**src/rtl/result_copy_engine.sv**
```systemverilog
// Copies result-memory words into packed AXI-Stream beats, chunked into write-master transactions.
// Optional beat counter port status_beats is built when RESULT_COPY_STATUS_EN is defined.
module result_copy_engine #(
  parameter int Q_WIDTH     = 64,
  parameter int AXIS_WIDTH  = 512,
  parameter int MEM_LATENCY = 1,
  parameter int MAX_BEATS   = 64,
  parameter int FIFO_DEPTH  = 8
) (
  input  logic                  clk,
  input  logic                  reset_n,
  input  logic                  kick,
  output logic                  busy,
  input  logic [31:0]           offset,
  input  logic [31:0]           words,
  input  logic [63:0]           memory_addr,
  output logic [31:0]           addr,
  input  logic [Q_WIDTH-1:0]    q,
  output logic                  ctrl_start,
  input  logic                  ctrl_done,
  output logic [63:0]           ctrl_addr_offset,
  output logic [63:0]           ctrl_xfer_size_in_bytes,
  output logic                  m_axis_tvalid,
  input  logic                  m_axis_tready,
  output logic [AXIS_WIDTH-1:0] m_axis_tdata
`ifdef RESULT_COPY_STATUS_EN
  , output logic [31:0]         status_beats
`endif
);
  localparam int K  = AXIS_WIDTH / Q_WIDTH;
  localparam int LW = (K > 1) ? $clog2(K) : 1;
  localparam int PW = (FIFO_DEPTH > 1) ? $clog2(FIFO_DEPTH) : 1;
  localparam int BYTES = AXIS_WIDTH / 8;
  localparam logic [63:0] CHUNK_BYTES = 64'(MAX_BEATS) * 64'(BYTES);

  typedef enum logic [2:0] {IDLE, START, STREAM, WAIT_DONE, FINISH} state_t;
  state_t state;

  logic [31:0] off_l, words_l, remaining, chunk_beats, loaded, sent;
  logic        done_seen;
  logic [31:0] rd_cnt, cons_cnt, fcnt, inflight;
  logic [MEM_LATENCY:0] vld_pipe;
  logic [Q_WIDTH-1:0] fifo_mem [FIFO_DEPTH];
  logic [PW-1:0] wptr, rptr;
  logic [K-1:0][Q_WIDTH-1:0] pack_data, pack_wr;
  logic [LW-1:0] lane;
  logic          pack_full;

  logic handshake, out_free, load_ok, move, pop, push, running, credit_ok, last_word;
  logic rd_go, go_chunk;
  logic [31:0] rd_base, rd_idx, total_c, src_beats, nxt_chunk;
  logic [32:0] words_rnd;
  logic [Q_WIDTH-1:0] fifo_q;

  assign handshake = m_axis_tvalid && m_axis_tready;
  assign out_free  = !m_axis_tvalid || m_axis_tready;
  assign load_ok   = (state == START || state == STREAM) && loaded != chunk_beats && out_free;
  assign move      = pack_full && load_ok;
  assign pop       = fcnt != 0 && (!pack_full || move);
  assign push      = vld_pipe[MEM_LATENCY];
  assign fifo_q    = fifo_mem[rptr];
  assign running   = state == START || state == STREAM || state == WAIT_DONE;
  assign last_word = (lane == LW'(K-1)) || (cons_cnt == words_l - 32'd1);

  assign words_rnd = {1'b0, words} + 33'(K-1);
  assign total_c   = 32'(words_rnd / 33'(K));
  assign src_beats = (state == IDLE) ? total_c : remaining;
  assign nxt_chunk = (src_beats >= 32'(MAX_BEATS)) ? 32'(MAX_BEATS) : src_beats;
  assign go_chunk  = (state == IDLE && kick && words != 0) ||
                     (state == WAIT_DONE && (done_seen || ctrl_done) && remaining != 0);

  // Reads in flight plus buffered words never exceed the buffer, so q is never dropped.
  always_comb begin
    inflight = '0;
    for (int k = 0; k <= MEM_LATENCY; k++) inflight = inflight + 32'(vld_pipe[k]);
  end
  assign credit_ok = (fcnt + inflight) < 32'(FIFO_DEPTH);

  always_comb begin
    rd_go   = 1'b0;
    rd_base = off_l;
    rd_idx  = rd_cnt;
    if (state == IDLE) begin
      rd_base = offset;
      rd_idx  = '0;
      rd_go   = kick && words != 0;
    end else if (running && rd_cnt != words_l && credit_ok) begin
      rd_go = 1'b1;
    end
  end

  // A beat leaving for the output starts the next beat from zero, giving the tail padding.
  always_comb begin
    pack_wr = move ? '0 : pack_data;
    if (pop) pack_wr[lane] = fifo_q;
  end

  always_ff @(posedge clk or negedge reset_n) begin
    if (!reset_n) begin
      state <= IDLE;
      busy <= 1'b0;
      ctrl_start <= 1'b0;
      ctrl_addr_offset <= '0;
      ctrl_xfer_size_in_bytes <= '0;
      off_l <= '0;
      words_l <= '0;
      remaining <= '0;
      chunk_beats <= '0;
      loaded <= '0;
      sent <= '0;
      done_seen <= 1'b0;
`ifdef RESULT_COPY_STATUS_EN
      status_beats <= '0;
`endif
    end else begin
      ctrl_start <= 1'b0;
      if (move) loaded <= loaded + 32'd1;
      if (handshake) sent <= sent + 32'd1;
      if (ctrl_done && (state == STREAM || state == WAIT_DONE)) done_seen <= 1'b1;
      case (state)
        IDLE: if (kick) begin
          busy <= 1'b1;
          off_l <= offset;
          words_l <= words;
          state <= (words == 0) ? FINISH : START;
        end
        START: state <= STREAM;
        STREAM: if (handshake && sent == chunk_beats - 32'd1) state <= WAIT_DONE;
        WAIT_DONE: if (done_seen || ctrl_done) state <= (remaining == 0) ? FINISH : START;
        FINISH: begin
          busy <= 1'b0;
          state <= IDLE;
        end
        default: state <= IDLE;
      endcase
      if (go_chunk) begin
        ctrl_start <= 1'b1;
        chunk_beats <= nxt_chunk;
        remaining <= src_beats - nxt_chunk;
        ctrl_xfer_size_in_bytes <= 64'(nxt_chunk) * 64'(BYTES);
        ctrl_addr_offset <= (state == IDLE) ? memory_addr : ctrl_addr_offset + CHUNK_BYTES;
        loaded <= '0;
        sent <= '0;
        done_seen <= 1'b0;
      end
`ifdef RESULT_COPY_STATUS_EN
      if (state == IDLE && kick) status_beats <= '0;
      else if (handshake) status_beats <= status_beats + 32'd1;
`endif
    end
  end

  always_ff @(posedge clk) begin
    if (push) fifo_mem[wptr] <= q;
  end

  always_ff @(posedge clk or negedge reset_n) begin
    if (!reset_n) begin
      addr <= '0;
      vld_pipe <= '0;
      rd_cnt <= '0;
      cons_cnt <= '0;
      wptr <= '0;
      rptr <= '0;
      fcnt <= '0;
      pack_data <= '0;
      lane <= '0;
      pack_full <= 1'b0;
      m_axis_tvalid <= 1'b0;
      m_axis_tdata <= '0;
    end else begin
      vld_pipe <= {vld_pipe[MEM_LATENCY-1:0], rd_go};
      if (rd_go) begin
        addr <= rd_base + rd_idx;
        rd_cnt <= rd_idx + 32'd1;
      end
      if (push) wptr <= (wptr == PW'(FIFO_DEPTH-1)) ? '0 : wptr + PW'(1);
      if (pop) rptr <= (rptr == PW'(FIFO_DEPTH-1)) ? '0 : rptr + PW'(1);
      fcnt <= fcnt + 32'(push) - 32'(pop);
      if (pop || move) pack_data <= pack_wr;
      if (pop) begin
        pack_full <= last_word;
        lane <= last_word ? '0 : lane + LW'(1);
        cons_cnt <= cons_cnt + 32'd1;
      end else if (move) begin
        pack_full <= 1'b0;
      end
      if (state == IDLE && kick) begin
        cons_cnt <= '0;
        lane <= '0;
      end
      if (move) begin
        m_axis_tvalid <= 1'b1;
        m_axis_tdata <= pack_data;
      end else if (handshake) begin
        m_axis_tvalid <= 1'b0;
      end
    end
  end
endmodule

```
**config.mk**
```make
export PLATFORM = ihp-sg13g2
export DESIGN_NAME = result_copy_engine
export DESIGN_NICKNAME = d
export VERILOG_FILES = /design/src/rtl/result_copy_engine.sv
export SDC_FILE = /design/constraint.sdc
export NUM_CORES = 2
export LEC_CHECK = 0
export BUFFER_PORTS_ARGS = -buffer_cell sg13g2_buf_2
export CORE_MARGIN = 22
export CORE_UTILIZATION = 30
export CTS_CLUSTER_DIAMETER = 200
export DETAILED_ROUTE_END_ITERATION = 10
export PLACE_DENSITY = 0.48
export SYNTH_ARGS = -nofsm -noshare
export SYNTH_HDL_FRONTEND = slang
export SYNTH_SLANG_ARGS = --single-unit
```
**constraint.sdc**
```tcl
create_clock -name clk -period 2.9 [get_ports clk]
set_input_delay 0.58 -clock clk [delete_from_list [all_inputs] [get_ports clk]]
set_output_delay 0.58 -clock clk [all_outputs]
set_load 0.01 [all_outputs]
```
### Word-level counts from Yosys, hierarchy flattened

Memory sizes are Yosys's and may differ from the RTL's.
Cells that the tools add are included.

* logic and storage cells: 148
* output and inout port bits: 675
* memories kept: 1
* bits in registers: 1427
* memory bits (writable): 512

Memories
* fifo_mem: words 8, bits a word 64, read ports 1, clocked after memory_dff 0, write ports 1, RTL line 43 `logic [Q_WIDTH-1:0] fifo_mem [FIFO_DEPTH];`

* multiplexer cells: 40
* reduce and logical (&&, ||, !) cells: 42
* equality and inequality tests: 14
* magnitude comparators: 4
* add/sub/neg operators: 17

Operator list (number)
* $mux W512: 2
* $bwmux W512: 1
* $mux W32: 10
* $demux W64 S3: 1
* $add A32 B1 Y32 const B: 4
* $mux W64: 2
* $reduce_bool A32 Y1: 3
* $add A64 B13 Y64 const B: 1
* $eq A32 B32 Y1: 2
* $logic_not A32 Y1: 2
* $ne A32 B32 Y1: 2
* $sub A32 B1 Y32 const B: 2
* $add A32 B3 Y33 const B: 1
* $add A32 B1 Y32: 1
* $add A32 B2 Y32: 1
* $add A32 B32 Y32: 1
* $ge A32 B7 Y1 const B: 1
* $lt A32 B4 Y1 const B: 1
* $sub A32 B1 Y32: 1
* $sub A32 B32 Y32: 1
* $mux W3: 10
* $logic_and A1 B1 Y1: 15
* $reduce_bool A2 Y1: 7
* $eq A3 B3 Y1 const B: 4
* other kinds (16): 41

### Longest topological paths before layout

* depth after elaboration: 9
* mapped depth: 18
* mapped depth without buffers: 10

### Worst setup path before layout

OpenSTA, ideal clock, no wires.

* path kind: input to register
* start point: input port words[4]
* end point: register remaining[16]
* stages on the path: 17
* data required time: 2.762 ns
* arrival time: 2.466 ns
* setup time: 0.138 ns
* path buffers: 7
* setup slack: 0.296 ns
* cell sequence: buf_2 nand3_1 buf_4 nor4_2 buf_4 mux2_1 nor4_1 nand4_1 buf_4 nor4_2 buf_8 nand2_2 buf_8 nand3_1 buf_8 mux2_1 a221oi_1

* word-level cells in the longest chain between the ends: 5
* elaborated cells between the ends (all ways): 8
* classes of those cells: add/sub (2); order compare (1); mux (2); reduce/logical (3)

RTL lines
* from (decl): RTL line 15 `input logic [31:0] words,`
* $add A32 B3 Y33: RTL line 65 `assign words_rnd = {1'b0, words} + 33'(K-1);`
* $mux W32: RTL line 67 `assign src_beats = (state == IDLE) ? total_c : remaining;`
* $ge A32 B7 Y1: RTL line 68 `assign nxt_chunk = (src_beats >= 32'(MAX_BEATS)) ? 32'(MAX_BEATS) : src_beats;`
* $mux W32: RTL line 68
* $sub A32 B32 Y32: RTL line 139 `remaining <= src_beats - nxt_chunk;`
* to (signal assigned): RTL line 139
* to (decl): RTL line 39 `logic [31:0] off_l, words_l, remaining, chunk_beats, loaded, sent;`

Parallel ways exist; a longest one is shown, timed or not.
A chain may end at the register's enable or synchronous reset.

### Worst setup path after layout

* start point: register words_l[1]
* end point: register lane[2]

* word-level cells in the longest chain between the ends: 6

RTL lines
* from (decl): RTL line 39
* from (signal assigned): RTL line 124 `words_l <= words;`
* $sub A32 B1 Y32: RTL line 63 `assign last_word = (lane == LW'(K-1)) || (cons_cnt == words_l - 32'd1);`
* $eq A32 B32 Y1: RTL line 63
* $logic_or A1 B1 Y1: RTL line 63
* $mux W3: RTL line 183 `lane <= last_word ? '0 : lane + LW'(1);`
* $mux W3: RTL line 181 `if (pop) begin`
* $mux W3: RTL line 188 `if (state == IDLE && kick) begin`
* to (signal assigned): RTL line 183
* to (decl): RTL line 46 `logic [LW-1:0] lane;`

No other way between the ends. The select of a mux whose other input is x is not followed.

==> impl_metrics.yaml <==
status:
  outcome: "finished with violations"
  failed_checks: "max-fanout violations"
clock_network:
  root_buffer: "buf_16"
  h-tree-depth: 6
  clock_path_buffers: 4
  postCtsHoldBufs: 0
  cts_buffers: 309
  clk_pin_slew_ns: 0.02
  clkLatencyLatePin_ns: 0.48
  tritoncts: "done"
  cts_sinks: 1914
yosys:
  synth.avg_cell_area_sq_um: 20.6
  seq_area_frac_synth_pct: 57.8
  synth_area_leaders: "dfrbpq_1 58%, mux2_1 13%, o21ai_1 4.3%, nand2_1 4.1%, mux4_1 3.0%"
  synth.most_common_cell: "dfrbpq_1"
  syn_area_sq_mm: 0.162
  ys_types: 44
  synth_commonest_cells: "1,914 x dfrbpq_1, 1,170 x mux2_1, 910 x nand2_1"
  yosys.area.top_type: "dfrbpq_1"
  synth-main-ff-cell: "dfrbpq_1"
  ys_ff_latch: 1914
  synth_cells: 7864
  yosys_warnings: 1
  synth_top_area_share_pct: 57.8
setup_path:
  r2r_cells: 11
  path_buf_inv: 1
  endpoint_kind: "flip-flop"
  r2r_start: "words_l[1]"
  critical_path_depth: 11
  max_stage_delay_ns: 0.39
  cp_data_required_time_ns: 3.22
  path_class: "reg2reg"
  slowest_stage: "or4_1"
  crit_arrival_ns: 2.95
  worstPathCellList: "or4_1 -> or4_1 -> or3_1 -> nor4_1 -> mux2_1 -> a21o_1 -> nand4_1 -> nor4_2 -> buf_1 -> and2_1 -> nor4_1"
  r2r_end: "lane[2]"
  crit_fanout: 8
  cp-start-kind: "flip-flop"
  endpoint: "lane[2]"
  r2r_slack_ns: 0.27
  startpoint: "words_l[1]"
  critPathTopFamily: "simple AND/OR/NAND/NOR gates"
drt:
  num_vias: 61600
  avgViaCountPerCell: 6.31
  drt-initial-drc-count: 3054
  dr_wl_metal4_microns: 5320
  wire_per_inst_microns: 42.4
  wl_metal2_microns: 194000
  antenna_left: 0
  wirelength_microns: 414000
  dr.pass1.iters: 5
  drc: 0
  top_layer: "Metal5"
  wl_metal3_microns: 214000
placed_design:
  gp_congestion: 0.569
  dp_hpwl_microns: 332000
  placedCellCount: 9424
  placed_area_sq_mm: 0.175
  portBuffers: 814
power:
  peakVddDrop_v: 0.0173
  power.leakage_nw: 23100
  power.density_mw_per_mm2: 568
grt:
  grt_pass1_vias: 66000
  grt_usage_pct: 8.45
  grt_max_degree: 17
  antenna_found_initial: 28
  globalRouteOverflowTotal: 0
  grt_pass1_wl_microns: 582000
sta:
  finalSetupViolations: 0
  max_freq_mhz: 381
  slew_headroom_pct: 71.0
  drv_slew: 0
  worst_clock_skew_ns: 0.0267
  drv_fanout: 4
  worst_slew_pin_slew_ns: 0.727
  fin_crit_sh_pct: 90.6
  rsz0062_at_grt: "false"
  min_period_ns: 2.63
  hold_viol: 0
floorplanning:
  taps: 0
  fp.dieH_microns: 779
  initial_core_util_pct: 30.1
  die_w_microns: 779
  dieArea_sq_mm: 0.607
  row_count: 194
  core_sq_mm: 0.539
  io_pins: 872
min_path:
  hold_class: "reg2reg"
  min_from: "remaining[31]"
  whs_path_depth: 2
cells_and_area:
  design_area_sq_mm: 0.189
  nNetsFinal: 9935
  fin_cells: 9757
  drive_above_1_share_pct: 14.4
  area_growth_pct: 16.8
  num-fill-cells: 33500
job:
  cap_violations: 0
[cells by family after synthesis]
| family | after synthesis | synth area share (%) |
|---|---|---|
| xor gates and xnor gates | 304 | 2.72 |
| muxes | 1299 | 16.1 |
| DFF | 1914 | 57.8 |
| other | 2 | 0.00895 |
| AOI/OAI and AO/OA | 1093 | 6.38 |
| buffers and inverters | 1133 | 5.79 |
| and+or+nand+nor | 2119 | 11.2 |
[metal layers]
metal	global-route usage, %	up-vias
Metal1	-	31800
Metal2	17.9	29000
Metal3	16.0	794
Metal4	0.00936	46
Metal5	0	-
[flip-flops by register name (all words and copies together) (netlist names), 7 cells and up]
signal            cells
cons_cnt             32
m_axis_tdata        512
loaded               32
pack_data           512
remaining            32
chunk_beats           7
off_l                32
addr                 32
sent                 32
words_l              32
rd_cnt               32
fifo_mem            512
ctrl_addr_offset     64
fcnt                 32
[final cells by class]
class | instances | area (sq um) | area share (%)
Clock inverter | 3 | 21.8 | 0.0115
Inverter | 198 | 1120 | 0.589
Tie cell | 569 | 4130 | 2.18
Multi-Input combinational cell | 4815 | 59000 | 31.2
Clock buffer | 325 | 14700 | 7.78
Antenna cell | 2 | 10.9 | 0.00575
Timing Repair Buffer | 1931 | 16600 | 8.76
Sequential cell | 1914 | 93800 | 49.5
[layout by cell type, fill, tap and decap left out, types with 33 or more instances in the layout]
cell type	instances
and4_1	35
buf_2	937
and3_1	33
a21oi_1	188
nand4_1	86
and2_1	74
nor2_1	325
inv_1	181
buf_1	925
nor3_1	72
nand3_1	308
o21ai_1	769
mux2_1	1170
xnor2_1	175
tielo	57
nor2b_1	61
a21o_1	49
tiehi	512
dfrbpq_1	1914
xor2_1	129
buf_4	34
mux4_1	128
nand2b_1	38
a22oi_1	58
buf_16	328
nand2_1	910
nor4_1	61
[tightest hold or removal path: stages, from the launching register on]
cell and delay (ns):
dfrbpq_1 0.17, nand2_1 0.03, a21oi_1 0.03
[repair_timing]
| action | in CTS | in global routing |
|---|---|---|
| endpoints found under the setup margin | 0 | 125 |
| setup buffers | 0 | 3 |
| resized for setup | 0 | 2 |
[worst min-delay path by stage]
stage                     slack (ns)              endpoint
after global placement          0.26         remaining[31]
after detailed placement        0.27         remaining[31]
after global routing             0.1  ctrl_addr_offset[10]
final                           0.27         remaining[31]
after floorplan                 0.20           vld_pipe[1]
after CTS                       0.09   ctrl_addr_offset[6]
[report_power, final]
part / switching, W / internal, W
Combinational: 0.0151 / 0.0132
Clock: 0.00848 / 0.0163
Sequential: 0.00524 / 0.0492
Total: 0.0288 / 0.0788
[stage by stage]
step	power, W	worst slack [ns]	hold slack, ns	TNS [ns]	utilization (%)
floorplan	0.0707	0.296	0.204	0	-
global placement	0.0834	-0.00357	0.263	-0.00357	32.4
detailed placement	0.0837	0.0383	0.265	0	32.4
CTS	0.108	0.0495	0.0912	0	35.1
global route	0.113	0.0523	0.0977	0	35.1
finish	0.108	0.273	0.273	0	35.1
No activity file was read; power rests on OpenSTA's default activity.
